File: src/rtl/simproc_boot_ctrl.sv
// simproc_boot_ctrl: UART command sequencer that loads instruction memory, runs the CPU and reports status.
// Define SIMPROC_BOOT_CSUM_EN to require a trailing checksum byte after every load (replies 'K' or 'E').
module simproc_boot_ctrl #(
    parameter int ADDR_W = 8
) (
    input  logic              clk,
    input  logic              rst_n,
    input  logic              rx_valid,
    input  logic [7:0]        rx_data,
    output logic              tx_valid,
    input  logic              tx_ready,
    output logic [7:0]        tx_data,
    output logic              mem_we,
    output logic [ADDR_W-1:0] mem_addr,
    output logic [7:0]        mem_wdata,
    output logic              cpu_run,
    input  logic              cpu_halt,
    input  logic              cpu_done,
    output logic              busy,
    output logic [2:0]        dbg_state
);

    // Handshakes: rx is a 1-cycle strobe with no backpressure (bytes arriving in RESP are dropped);
    // tx transfers a byte on any cycle with tx_valid && tx_ready, and tx_data is stable while waiting.

    localparam logic [7:0] CMD_LOAD   = 8'h4C;
    localparam logic [7:0] CMD_RUN    = 8'h52;
    localparam logic [7:0] CMD_STATUS = 8'h53;
    localparam logic [7:0] CMD_ABORT  = 8'h41;
    localparam logic [7:0] RSP_OK     = 8'h4B;
    localparam logic [7:0] RSP_BAD    = 8'h3F;
    localparam logic [7:0] RSP_DONE   = 8'h44;
    localparam logic [7:0] RSP_HALT   = 8'h48;
`ifdef SIMPROC_BOOT_CSUM_EN
    localparam logic [7:0] RSP_ERR    = 8'h45;
`endif

    typedef enum logic [2:0] {
        IDLE   = 3'd0,
        L_ADDR = 3'd1,
        L_LEN  = 3'd2,
        L_DATA = 3'd3,
`ifdef SIMPROC_BOOT_CSUM_EN
        L_CSUM = 3'd6,
`endif
        RUN    = 3'd4,
        RESP   = 3'd5
    } state_t;

    state_t            state;
    state_t            state_next;
    logic [ADDR_W-1:0] wr_ptr;
    logic [8:0]        remaining;
    logic              overrun;
    logic              status_reply;
    logic              resp_load;
    logic              resp_status;
    logic [7:0]        resp_byte;

`ifdef SIMPROC_BOOT_CSUM_EN
    logic [7:0] csum;

    always_ff @(posedge clk or negedge rst_n) begin
        if (!rst_n) begin
            csum <= 8'h00;
        end else if (rx_valid && state == L_ADDR) begin
            csum <= rx_data;
        end else if (rx_valid && (state == L_LEN || state == L_DATA)) begin
            csum <= csum + rx_data;
        end
    end
`endif

    always_ff @(posedge clk or negedge rst_n) begin
        if (!rst_n) begin
            state <= IDLE;
        end else begin
            state <= state_next;
        end
    end

    always_comb begin
        state_next  = state;
        resp_load   = 1'b0;
        resp_status = 1'b0;
        resp_byte   = 8'h00;
        case (state)
            IDLE: begin
                if (rx_valid) begin
                    case (rx_data)
                        CMD_LOAD: state_next = L_ADDR;
                        CMD_RUN:  state_next = RUN;
                        CMD_STATUS: begin
                            state_next  = RESP;
                            resp_load   = 1'b1;
                            resp_status = 1'b1;
                            resp_byte   = {5'b0, overrun, cpu_done, cpu_halt};
                        end
                        default: begin
                            state_next = RESP;
                            resp_load  = 1'b1;
                            resp_byte  = RSP_BAD;
                        end
                    endcase
                end
            end
            L_ADDR: if (rx_valid) state_next = L_LEN;
            L_LEN:  if (rx_valid) state_next = L_DATA;
            L_DATA: begin
                if (rx_valid && remaining == 9'd1) begin
`ifdef SIMPROC_BOOT_CSUM_EN
                    state_next = L_CSUM;
`else
                    state_next = RESP;
                    resp_load  = 1'b1;
                    resp_byte  = RSP_OK;
`endif
                end
            end
`ifdef SIMPROC_BOOT_CSUM_EN
            L_CSUM: begin
                // csum already includes the last data byte here
                if (rx_valid) begin
                    state_next = RESP;
                    resp_load  = 1'b1;
                    resp_byte  = (rx_data == csum) ? RSP_OK : RSP_ERR;
                end
            end
`endif
            RUN: begin
                if (rx_valid && rx_data == CMD_ABORT) begin
                    state_next = RESP;
                    resp_load  = 1'b1;
                    resp_byte  = CMD_ABORT;
                end else if (cpu_done) begin
                    state_next = RESP;
                    resp_load  = 1'b1;
                    resp_byte  = RSP_DONE;
                end else if (cpu_halt) begin
                    state_next = RESP;
                    resp_load  = 1'b1;
                    resp_byte  = RSP_HALT;
                end
            end
            RESP: if (tx_ready) state_next = IDLE;
            default: state_next = IDLE;
        endcase
    end

    always_ff @(posedge clk or negedge rst_n) begin
        if (!rst_n) begin
            mem_we       <= 1'b0;
            mem_addr     <= '0;
            mem_wdata    <= 8'h00;
            wr_ptr       <= '0;
            remaining    <= 9'd0;
            tx_data      <= 8'h00;
            status_reply <= 1'b0;
            overrun      <= 1'b0;
            cpu_run      <= 1'b0;
        end else begin
            mem_we  <= 1'b0;
            cpu_run <= (state_next == RUN);
            if (resp_load) begin
                tx_data      <= resp_byte;
                status_reply <= resp_status;
            end
            if (rx_valid) begin
                case (state)
                    L_ADDR: wr_ptr <= ADDR_W'(rx_data);
                    L_LEN:  remaining <= (rx_data == 8'h00) ? 9'd256 : {1'b0, rx_data};
                    L_DATA: begin
                        mem_we    <= 1'b1;
                        mem_addr  <= wr_ptr;
                        mem_wdata <= rx_data;
                        wr_ptr    <= wr_ptr + ADDR_W'(1);
                        remaining <= remaining - 9'd1;
                    end
                    default: ;
                endcase
            end
            // A byte dropped on the same cycle as a status handshake still leaves overrun set
            if (state == RESP && tx_ready && status_reply) overrun <= 1'b0;
            if (state == RESP && rx_valid) overrun <= 1'b1;
        end
    end

    assign tx_valid  = (state == RESP);
    assign busy      = (state != IDLE);
    assign dbg_state = state;

endmodule

File: config.mk
export PLATFORM = ihp-sg13g2
export DESIGN_NAME = simproc_boot_ctrl
export DESIGN_NICKNAME = d
export VERILOG_FILES = /design/src/rtl/simproc_boot_ctrl.sv
export SDC_FILE = /design/constraint.sdc
export NUM_CORES = 1
export LEC_CHECK = 0
export ABC_CLOCK_PERIOD_IN_PS = 3460
export BUFFER_PORTS_ARGS = -buffer_cell sg13g2_buf_1
export CELL_PAD_IN_SITES_DETAIL_PLACEMENT = 1
export CELL_PAD_IN_SITES_GLOBAL_PLACEMENT = 2
export CORE_UTILIZATION = 30
export DETAILED_ROUTE_END_ITERATION = 6
export HOLD_SLACK_MARGIN = 0.02
export PLACE_DENSITY_LB_ADDON = 0.12
export SYNTH_ARGS = -nofsm -noshare
export SYNTH_HDL_FRONTEND = slang
export SYNTH_SLANG_ARGS = --single-unit
File: constraint.sdc
create_clock -name clk -period 3.46 [get_ports clk]
set_clock_uncertainty 0.1 [all_clocks]
set_input_delay 0.173 -clock clk [delete_from_list [all_inputs] [get_ports clk]]
set_output_delay 0.173 -clock clk [all_outputs]
set_load 0.01 [all_outputs]
==> results.sh, run 1 <==
export IMPL_synth_cells=270
export IMPL_cts_buffers=9
export IMPL_antenna_found_initial=0
export IMPL_clockRootBuffer="buf_4"
export IMPL_drv_cap=0
export IMPL_fin_setup_tns_ns=0
export IMPL_track_usage_pct=5.962
export IMPL_period_share_pct=56.49
export IMPL_min_from="rx_data[0]"
export IMPL_n_antenna_cell=0
export IMPL_p_int_uw=1398
export IMPL_ios=45
export IMPL_ys_seq_area_share_pct=50.88
export IMPL_nWellTaps=0
export IMPL_initial_core_util_pct=31.25
export IMPL_fp_dieW_um=156.5
export IMPL_drv_slew=0
export IMPL_synthToLayoutAreaGrowth_pct=9.955
export IMPL_nets=340
export IMPL_synth_area_leaders="dfrbpq_1 51%, mux2_1 7.0%, o21ai_1 6.8%"
export IMPL_gp_congestion=0.4913
export IMPL_regArea_um2=2253
export IMPL_hold_path_depth=2
export IMPL_power_frac_seq_pct=58.6
export IMPL_syn_area_um2=4429
export IMPL_drtAntennaViolNets=0
export IMPL_first_global_vias=2327
export IMPL_worstHoldPathType="input pin to register"
export IMPL_postLayoutSetupSlackWorst_ns=1.505
export IMPL_die_area_um2=24490
export IMPL_fill_cells=1028
export IMPL_r2r_cells=5
export IMPL_hold_viol_final=0
export IMPL_routed_wl_metal4_um=31
export IMPL_numClockSinks=46
export IMPL_ff2ff_setup_slack_ns=1.51
export IMPL_final_cell_mix="61 x buf_1, 46 x dfrbpq_1, 33 x o21ai_1, 25 x nand2_1, 22 x a21oi_1"
export IMPL_drtPass1Iterations=3
export IMPL_drcViolationCount=0
export IMPL_crit_path_start_kind="register"
export IMPL_portBuffers=43
export IMPL_clk_pin_slew_worst_paths_ns=0.05
export IMPL_leakagePower_uw=0.5716
export IMPL_setup_viol=0
export IMPL_instances_no_fill=326
export IMPL_core_area_um2=14170
export IMPL_worstReg2RegStart="dbg_state[1]"
export IMPL_comb_power_share_pct=30.1
export IMPL_worstPathRequired_ns=3.48
export IMPL_synth_top_area_share_pct=50.88
export IMPL_tritoncts="done"
export IMPL_p_sw_uw=584.1
export IMPL_overflow=0
export IMPL_grt_start_max_net_pins=9
export IMPL_cts_resized=0
export IMPL_wl_metal2_um=5261
export IMPL_peakVddDrop_mv=5.297
export IMPL_place_ws_ns=1.409
export IMPL_worstSkewPairLatency_ns=0.23
export IMPL_rows=31
export IMPL_fin_crit_ns=1.955
export IMPL_drive_gt1_share_pct=3.988
export IMPL_rsz0062_at_grt="no"
export IMPL_clk_path_buf_depth=2
export IMPL_ys_warn_count=1
export IMPL_r2r_end="mem_wdata[7]"
export IMPL_swShare_pct=29.45
export IMPL_status="finished clean"
export IMPL_fmax_ghz=0.5116
export IMPL_worst_path_max_fanout=8
export IMPL_syn_area_per_cell_um2=16.40
export IMPL_multiInputGateArea_um2=1954
export IMPL_dp_cells=315
export IMPL_synth_nets=284
export IMPL_cts_htree_levels=3
export IMPL_pwr_share_clk_pct=11.2
export IMPL_synth_cell_types=31
export IMPL_wl_per_cell_um=31.40
export IMPL_crit_path_end_kind="register"
export IMPL_placed_area_um2=4728
export IMPL_ys_seq_elements=46
export IMPL_slew_headroom_pct=83.70
export IMPL_drv_fanout=0
export IMPL_num_vias=2087
export IMPL_final_common_cell="buf_1"
export IMPL_crit_arrival_ns=1.97
export IMPL_critical_path_class="register to register"
export IMPL_detailed_place_hpwl_um=7709
export IMPL_yosysTopAreaCell="dfrbpq_1"
export IMPL_routed_wl_um=10240
export IMPL_die_h_um=156.5
export IMPL_grt_pass1_wl_um=16010
export IMPL_cts_setup_buffers=0
export IMPL_final_cell_area_um2=4870
export IMPL_min_to="mem_wdata[0]"
export IMPL_wl_metal3_um=4943
export IMPL_finish_utilization_pct=34.36
export IMPL_ctsHoldBuffers=0
export IMPL_drt_iter0_drc=64
export IMPL_tightest_slew_ns=0.4088
export IMPL_p_per_area_nw_per_um2=407.2
export IMPL_vias_per_cell=6.402
==> flip-flops by register name, summed over array words and instances (netlist names) <==
signal and flops:
mem_we 1, cpu_run 1, wr_ptr 8, overrun 1, mem_wdata 8, status_reply 1, remaining 9, tx_data 6
dbg_state 3, mem_addr 8
==> per-layer routing <==
| metal | up-vias | part of all wire (%) | global-route usage [%] |
|---|---|---|---|
| Metal1 | 1087 | - | - |
| Metal2 | 992 | 51 | 14.21 |
| Metal3 | 8 | 48 | 10.07 |
| Metal4 | 0 | 0.30 | 0 |
| Metal5 | - | 0 | 0 |
==> how the worst max path moves through the flow <==
stage | start | slack, ns | to | cells past startpoint
2_1_floorplan | dbg_state[0] | 2.31 | remaining[8] | 6
3_3_place_gp | rx_valid | 1.50 | mem_wdata[7] | 6
3_5_place_dp | rx_valid | 1.41 | mem_wdata[7] | 6
4_1_cts | dbg_state[1] | 1.49 | mem_wdata[7] | 5
5_1_grt | dbg_state[1] | 1.38 | mem_wdata[7] | 5
6_report | dbg_state[1] | 1.51 | mem_wdata[7] | 5
==> area by class of cell <==
type                       count  area share (%)
clock buffer                   9           2.683
clock inverter                 2          0.2235
inverter                      13           1.453
multi-input combinational    194           40.13
sequential                    46           46.27
tie                            1          0.1490
timing repair buffer          61           9.091
==> per-stage QoR <==
stage               total power, uW  hold WS (ns)
floorplan                      1558        0.1699
CTS                            2013       0.03717
finish                         1983       0.04725
detailed placement             1784        0.1941
global placement               1780        0.1887
global route                   2125       0.03791
==> critical path, stage by stage, from the launching register on <==
cell      delay [ns]
dfrbpq_1        0.24
nand3b_1        0.33
nor2_1          0.44
buf_1           0.27
buf_1           0.24
mux2_2          0.22
==> synth_stat cells <==
cell type  count
nor3_2         1
tielo          1
nand4_1        5
nor4_2         1
a21o_1         2
and3_1         2
or4_1          1
nand2_1       25
and2_1         9
nor4_1         2
nand2b_2       1
nor3_1         5
nor2b_1        4
or2_1          5
mux2_1        17
or3_1          2
o21ai_1       33
nand3_1       18
buf_1         10
nand3b_1       2
dfrbpq_1      46
inv_1         13
a221oi_1       2
a21oi_1       22
nor2_1        20
buf_2          3
buf_4          3
nand2b_1       5
mux2_2         1
a22oi_1        6
and4_1         3
==> power groups by stage <==
stage	registers [uW]	logic (uW)	clock network, uW
CTS	1170	614	232
finish	1160	598	222
floorplan	1170	386	0
detailed placement	1180	608	0
global route	1190	686	250
global placement	1170	607	0
==> cells by family after synthesis <==
family          Yosys count  synth area share [%]
other cells               1                0.1639
compound gates           65                 13.97
buf+inv                  29                 4.834
flops                    46                 50.88
simple gates            111                 22.74
mux                      18                 7.415
Note: power is estimated with default switching activity, not from simulation.
==> inputs of run 2 (changes only) <==
- ABC_CLOCK_PERIOD_IN_PS: 3460 -> 1650
- clock period: 3.46 -> 1.65 ns (I/O delays scaled with it)
==> run 2 against run 1 <==
Effect of this change:
- flip-flop and latch count unchanged
- critical path type is now input pin to register
- hold slack worse by 0.018 ns
- cell area rose by 2.9%
- critical path depth is 2 higher
- global-route usage fell by 0.14 points
- non-clock buffer count up 12
- worst setup slack lost 1.3 ns
- routed wire length is 2.7% lower
- sequential power increased by 110%
- cell count increased by 3.7%
- highest routed layer unchanged
==> results.sh, run 2 (synthesis gave the netlist of run 1 again) <==
export IMPL_status="finished clean"
export IMPL_detailed_place_hpwl_um=7748
export IMPL_worstSkewPairLatency_ns=0.23
export IMPL_largest_register_ffs=9
export IMPL_worstHoldPathType="input pin to register"
export IMPL_metal4_usage_pct=0
export IMPL_overflow=0
export IMPL_path_cells="dlygate4sd3_1 -> buf_1 -> nand2b_2 -> or3_1 -> o21ai_1 -> nand3_1 -> o21ai_1"
export IMPL_ios=45
export IMPL_crit_path_start_kind="input pin"
export IMPL_cpPeakStageDelay_ns=0.34
export IMPL_critPathTopFamily="buffers and inverters"
export IMPL_period_share_pct=88.93
export IMPL_cts_buffers=9
export IMPL_fin_setup_tns_ns=0
export IMPL_die_h_um=156.5
export IMPL_drtPass1Iterations=4
export IMPL_synthToLayoutAreaGrowth_pct=13.11
export IMPL_gp_congestion=0.4884
export IMPL_holdWs_ns=0.02905
export IMPL_tritoncts="done"
export IMPL_gr_max_usage_layer="Metal2"
export IMPL_first_global_vias=2296
export IMPL_drv_cap=0
export IMPL_grt_pass1_wl_um=15720
export IMPL_nWellTaps=0
export IMPL_critical_path_class="input pin to register"
export IMPL_antenna_found_initial=0
export IMPL_leakagePower_uw=0.5624
export IMPL_drtAntennaViolNets=0
export IMPL_rsz0062_at_grt="no"
export IMPL_fmax_ghz=0.6815
export IMPL_crit_top_cell="o21ai_1"
export IMPL_cp_buffers_inverters=2
export IMPL_drcViolationCount=0
export IMPL_peakVddDrop_mv=7.395
export IMPL_slew_headroom_pct=84.99
export IMPL_n_antenna_cell=0
export IMPL_drv_fanout=0
export IMPL_p_per_area_nw_per_um2=830.4
export IMPL_vias_per_cell=6.180
export IMPL_clk_pin_slew_worst_paths_ns=0.05
export IMPL_drv_slew=0
export IMPL_routed_wl_um=9956
export IMPL_setup_viol=0
export IMPL_worst_path_max_fanout=6
export IMPL_clockRootBuffer="buf_4"
export IMPL_ff2ff_setup_slack_ns=0.28
export IMPL_num_vias=2089
export IMPL_final_common_cell="buf_1"
export IMPL_fill_cells=1029
export IMPL_track_usage_pct=5.823
export IMPL_fp_dieW_um=156.5
export IMPL_rows=31
export IMPL_portBuffers=43
export IMPL_worstPathRequired_ns=1.64
export IMPL_crit_path_end_kind="register"
export IMPL_fin_crit_ns=1.467
export IMPL_drive_gt1_share_pct=5.621
export IMPL_die_area_um2=24490
export IMPL_initial_core_util_pct=31.25
export IMPL_cts_htree_levels=3
export IMPL_grt_use_metal3_pct=9.531
export IMPL_clk_path_buf_depth=2
export IMPL_grtUsagemetal2_pct=14.26
export IMPL_drt_iter0_drc=111
export IMPL_top_register="remaining"
export IMPL_hold_viol_final=0
export IMPL_grt_start_max_net_pins=9
export IMPL_crit_arrival_ns=1.46
export IMPL_core_area_um2=14170
export IMPL_wl_per_cell_um=29.46
export IMPL_numClockSinks=46
export IMPL_final_cell_mix="63 x buf_1, 46 x dfrbpq_1, 33 x o21ai_1, 25 x nand2_1, 22 x a21oi_1"
export IMPL_nets=352
export IMPL_tightest_slew_ns=0.3765
export IMPL_critPathSlowestCell="dlygate4sd3_1"
[run 2: cell count changes in the layout (fill, tap and decap cells not counted), sizes merged]
cell	change
dlygate4sd3	+4
buf	+8
[run 2: cell type report]
| cell class | count | area, um^2 | area share (%) |
|---|---|---|---|
| repair buffers | 73 | 582.4 | 11.63 |
| clock inverters | 2 | 10.89 | 0.2173 |
| inverters | 13 | 70.76 | 1.413 |
| tie cells | 1 | 7.258 | 0.1449 |
| clock buffers | 9 | 130.6 | 2.608 |
| flip-flops and latches | 46 | 2253 | 44.98 |
| multi-input cells | 194 | 1954 | 39.01 |
[run 2: report_power, final]
group          switching (uW)  internal, uW
clock network             252           204
logic                     712           548
registers                 242          2200
[run 2: metal layers]
layer   vias up  wire [um]  share of wire, %
Metal2      956       5175                52
Metal5        -          0                 0
Metal4        0         97              0.97
Metal3       18       4682                47
Metal1     1115          -                 -
[run 2: metrics by stage]
stage               power (uW)  worst slack [ns]  utilization [%]  instances  cell area, um^2
floorplan                 3267            0.4993                -        270             4429
global placement          3750            0.2382            33.83        322             4795
detailed placement        3752            0.2206            33.88        323             4803
CTS                       4222            0.2849            35.23        337             4993
global route              4473           0.06260            35.34        338             5010
finish                    4160            0.1826            35.34        338             5010
[run 2: path summary, 6_finish.rpt]
| check | to | from | cells past startpoint |
|---|---|---|---|
| max | tx_data[5] | rx_data[6] | 7 |
| max in group asynchronous | mem_addr[3] | rst_n | 4 |
| min reg2reg | overrun | overrun | 2 |
| min | mem_wdata[5] | rx_data[5] | 2 |
| min in group asynchronous | remaining[1] | rst_n | 1 |
| max reg2reg | wr_ptr[7] | dbg_state[0] | 5 |
[run 2: repair_timing]
item,4_1_cts,5_1_grt
gates resized for setup,0,0
hold endpoints to repair,3,1
endpoints found under the setup margin,0,0
setup buffers,0,0
hold buffers,3,1
==> inputs of run 3 (changes only) <==
- GPL_TIMING_DRIVEN: unset -> 0
==> run 3 against run 2 <==
Effect of this change:
- sequential share of layout area fell by 1.0 points
- highest routed layer unchanged
- critical path depth rose by 2
- non-clock buffer count rose by 11
- total power rose by 2.5%
- clock-buffer cell count did not move
- fmax fell by 2.6%
- cell area rose by 2.3%
- critical endpoint is now mem_wdata[6]
==> results.sh, run 3 (synthesis gave the netlist of run 1 again) <==
export IMPL_status="finished clean"
export IMPL_grt_start_max_net_pins=9
export IMPL_fin_setup_tns_ns=0
export IMPL_drive_gt1_share_pct=6.877
export IMPL_die_area_um2=24490
export IMPL_worstPathRequired_ns=1.67
export IMPL_min_from="rx_data[6]"
export IMPL_final_cell_area_um2=5124
export IMPL_slew_headroom_pct=83.92
export IMPL_period_share_pct=91.31
export IMPL_drtAntennaViolNets=0
export IMPL_drv_cap=0
export IMPL_final_cell_mix="70 x buf_1, 46 x dfrbpq_1, 33 x o21ai_1, 25 x nand2_1, 22 x a21oi_1"
export IMPL_initial_core_util_pct=31.25
export IMPL_p_per_area_nw_per_um2=832.3
export IMPL_top_register="remaining"
export IMPL_synthToLayoutAreaGrowth_pct=15.69
export IMPL_clk_pin_slew_worst_paths_ns=0.05
export IMPL_routed_wl_um=10760
export IMPL_fill_cells=1042
export IMPL_nets=363
export IMPL_drv_slew=0
export IMPL_fin_crit_ns=1.507
export IMPL_track_usage_pct=6.224
export IMPL_placed_area_um2=4872
export IMPL_overflow=0
export IMPL_antenna_found_initial=0
export IMPL_wl_per_cell_um=30.84
export IMPL_detailed_place_hpwl_um=8277
export IMPL_fmax_ghz=0.6638
export IMPL_worstHoldPathType="input pin to register"
export IMPL_hold_viol_final=0
export IMPL_drv_fanout=0
export IMPL_drcViolationCount=0
export IMPL_clk_path_buf_depth=2
export IMPL_ios=45
export IMPL_peakVddDrop_mv=10.92
export IMPL_drtPass1Iterations=4
export IMPL_n_antenna_cell=0
export IMPL_first_global_vias=2377
export IMPL_cts_htree_levels=3
export IMPL_r2r_end="mem_wdata[6]"
export IMPL_rows=31
export IMPL_tightest_slew_ns=0.4031
export IMPL_hold_path_depth=2
export IMPL_critical_path_class="register to register"
export IMPL_p_total_uw=4265
export IMPL_finish_utilization_pct=36.15
export IMPL_crit_arrival_ns=1.53
export IMPL_setup_viol=0
export IMPL_tritoncts="done"
export IMPL_vias_per_cell=6.246
export IMPL_nWellTaps=0
export IMPL_final_common_cell="buf_1"
export IMPL_clockRootBuffer="buf_4"
export IMPL_min_to="mem_wdata[6]"
export IMPL_crit_path_end_kind="register"
export IMPL_largest_register_ffs=9
export IMPL_ff2ff_setup_slack_ns=0.14
export IMPL_grt_pass1_wl_um=16710
export IMPL_rsz0062_at_grt="no"
export IMPL_worstSkewPairLatency_ns=0.24
export IMPL_drt_iter0_drc=103
export IMPL_die_h_um=156.5
export IMPL_numClockSinks=46
export IMPL_fp_dieW_um=156.5
export IMPL_crit_path_start_kind="register"
export IMPL_holdWs_ns=0.04290
export IMPL_r2r_cells=9
export IMPL_num_vias=2180
export IMPL_worstReg2RegStart="dbg_state[2]"
export IMPL_cts_buffers=9
export IMPL_leakagePower_uw=0.5533
export IMPL_core_area_um2=14170
export IMPL_gp_congestion=0.4839
export IMPL_portBuffers=42
export IMPL_worst_path_max_fanout=8
## run 3: cell types whose count changed in the layout (fill, tap and decap cells not counted)
cell and delta:
buf_4 +4, buf_1 +7, nand2b_2 +1, nand2b_1 -1
## run 3: repair_timing
item	CTS	global route
hold buffers	4	0
setup buffers	2	1
resized for setup	3	4
endpoints found under the hold margin	4	0
pin swaps	1	0
setup endpoints to repair	18	16
## run 3: worst max-delay path, stage by stage (launching register included)
cell and delay (ns):
dfrbpq_1 0.19, buf_4 0.08, buf_2 0.11, nand3b_1 0.15
nor2_1 0.10, buf_4 0.12, buf_4 0.13, buf_4 0.11
buf_4 0.13, mux2_1 0.17
## run 3: final cells by class
cell class,instances,area (um^2),area share (%)
Sequential cell,46,2253,43.98
Tie cell,1,7.258,0.1416
Timing Repair Buffer,68,547.9,10.69
Clock inverter,2,10.89,0.2125
Buffer,16,143.3,2.797
Inverter,13,70.76,1.381
Multi-Input combinational cell,194,1960,38.24
Clock buffer,9,130.6,2.550
## run 3: worst max-delay path by stage
stage	start	cells past startpoint	to
2_1_floorplan	dbg_state[0]	6	remaining[8]
3_3_place_gp	rst_n	1	wr_ptr[4]
3_5_place_dp	dbg_state[2]	9	mem_wdata[6]
4_1_cts	dbg_state[2]	9	mem_wdata[6]
5_1_grt	dbg_state[0]	8	remaining[7]
6_report	dbg_state[2]	9	mem_wdata[6]
## run 3: metal layers
layer / global-route usage [%] / share of wire (%) / up-vias / wire length [um]
Metal2: 14.75 / 51 / 1025 / 5497
Metal1: - / - / 1135 / -
Metal3: 10.57 / 48 / 20 / 5173
Metal5: 0 / 0 / - / 0
Metal4: 0 / 0.85 / 0 / 91
## run 3: per-stage QoR
stage	std cells	setup WS (ns)
3_5_place_dp	331	-0.3467
3_3_place_gp	312	0.003982
6_report	349	0.1434
5_1_grt	349	0.01379
4_1_cts	348	0.01426
2_1_floorplan	270	0.4993
## run 3: power breakdown
group | switching [uW] | internal [uW] | total [uW]
clock network | 265 | 205 | 470
registers | 222 | 2200 | 2420
logic | 775 | 599 | 1370
total | 1260 | 3000 | 4260
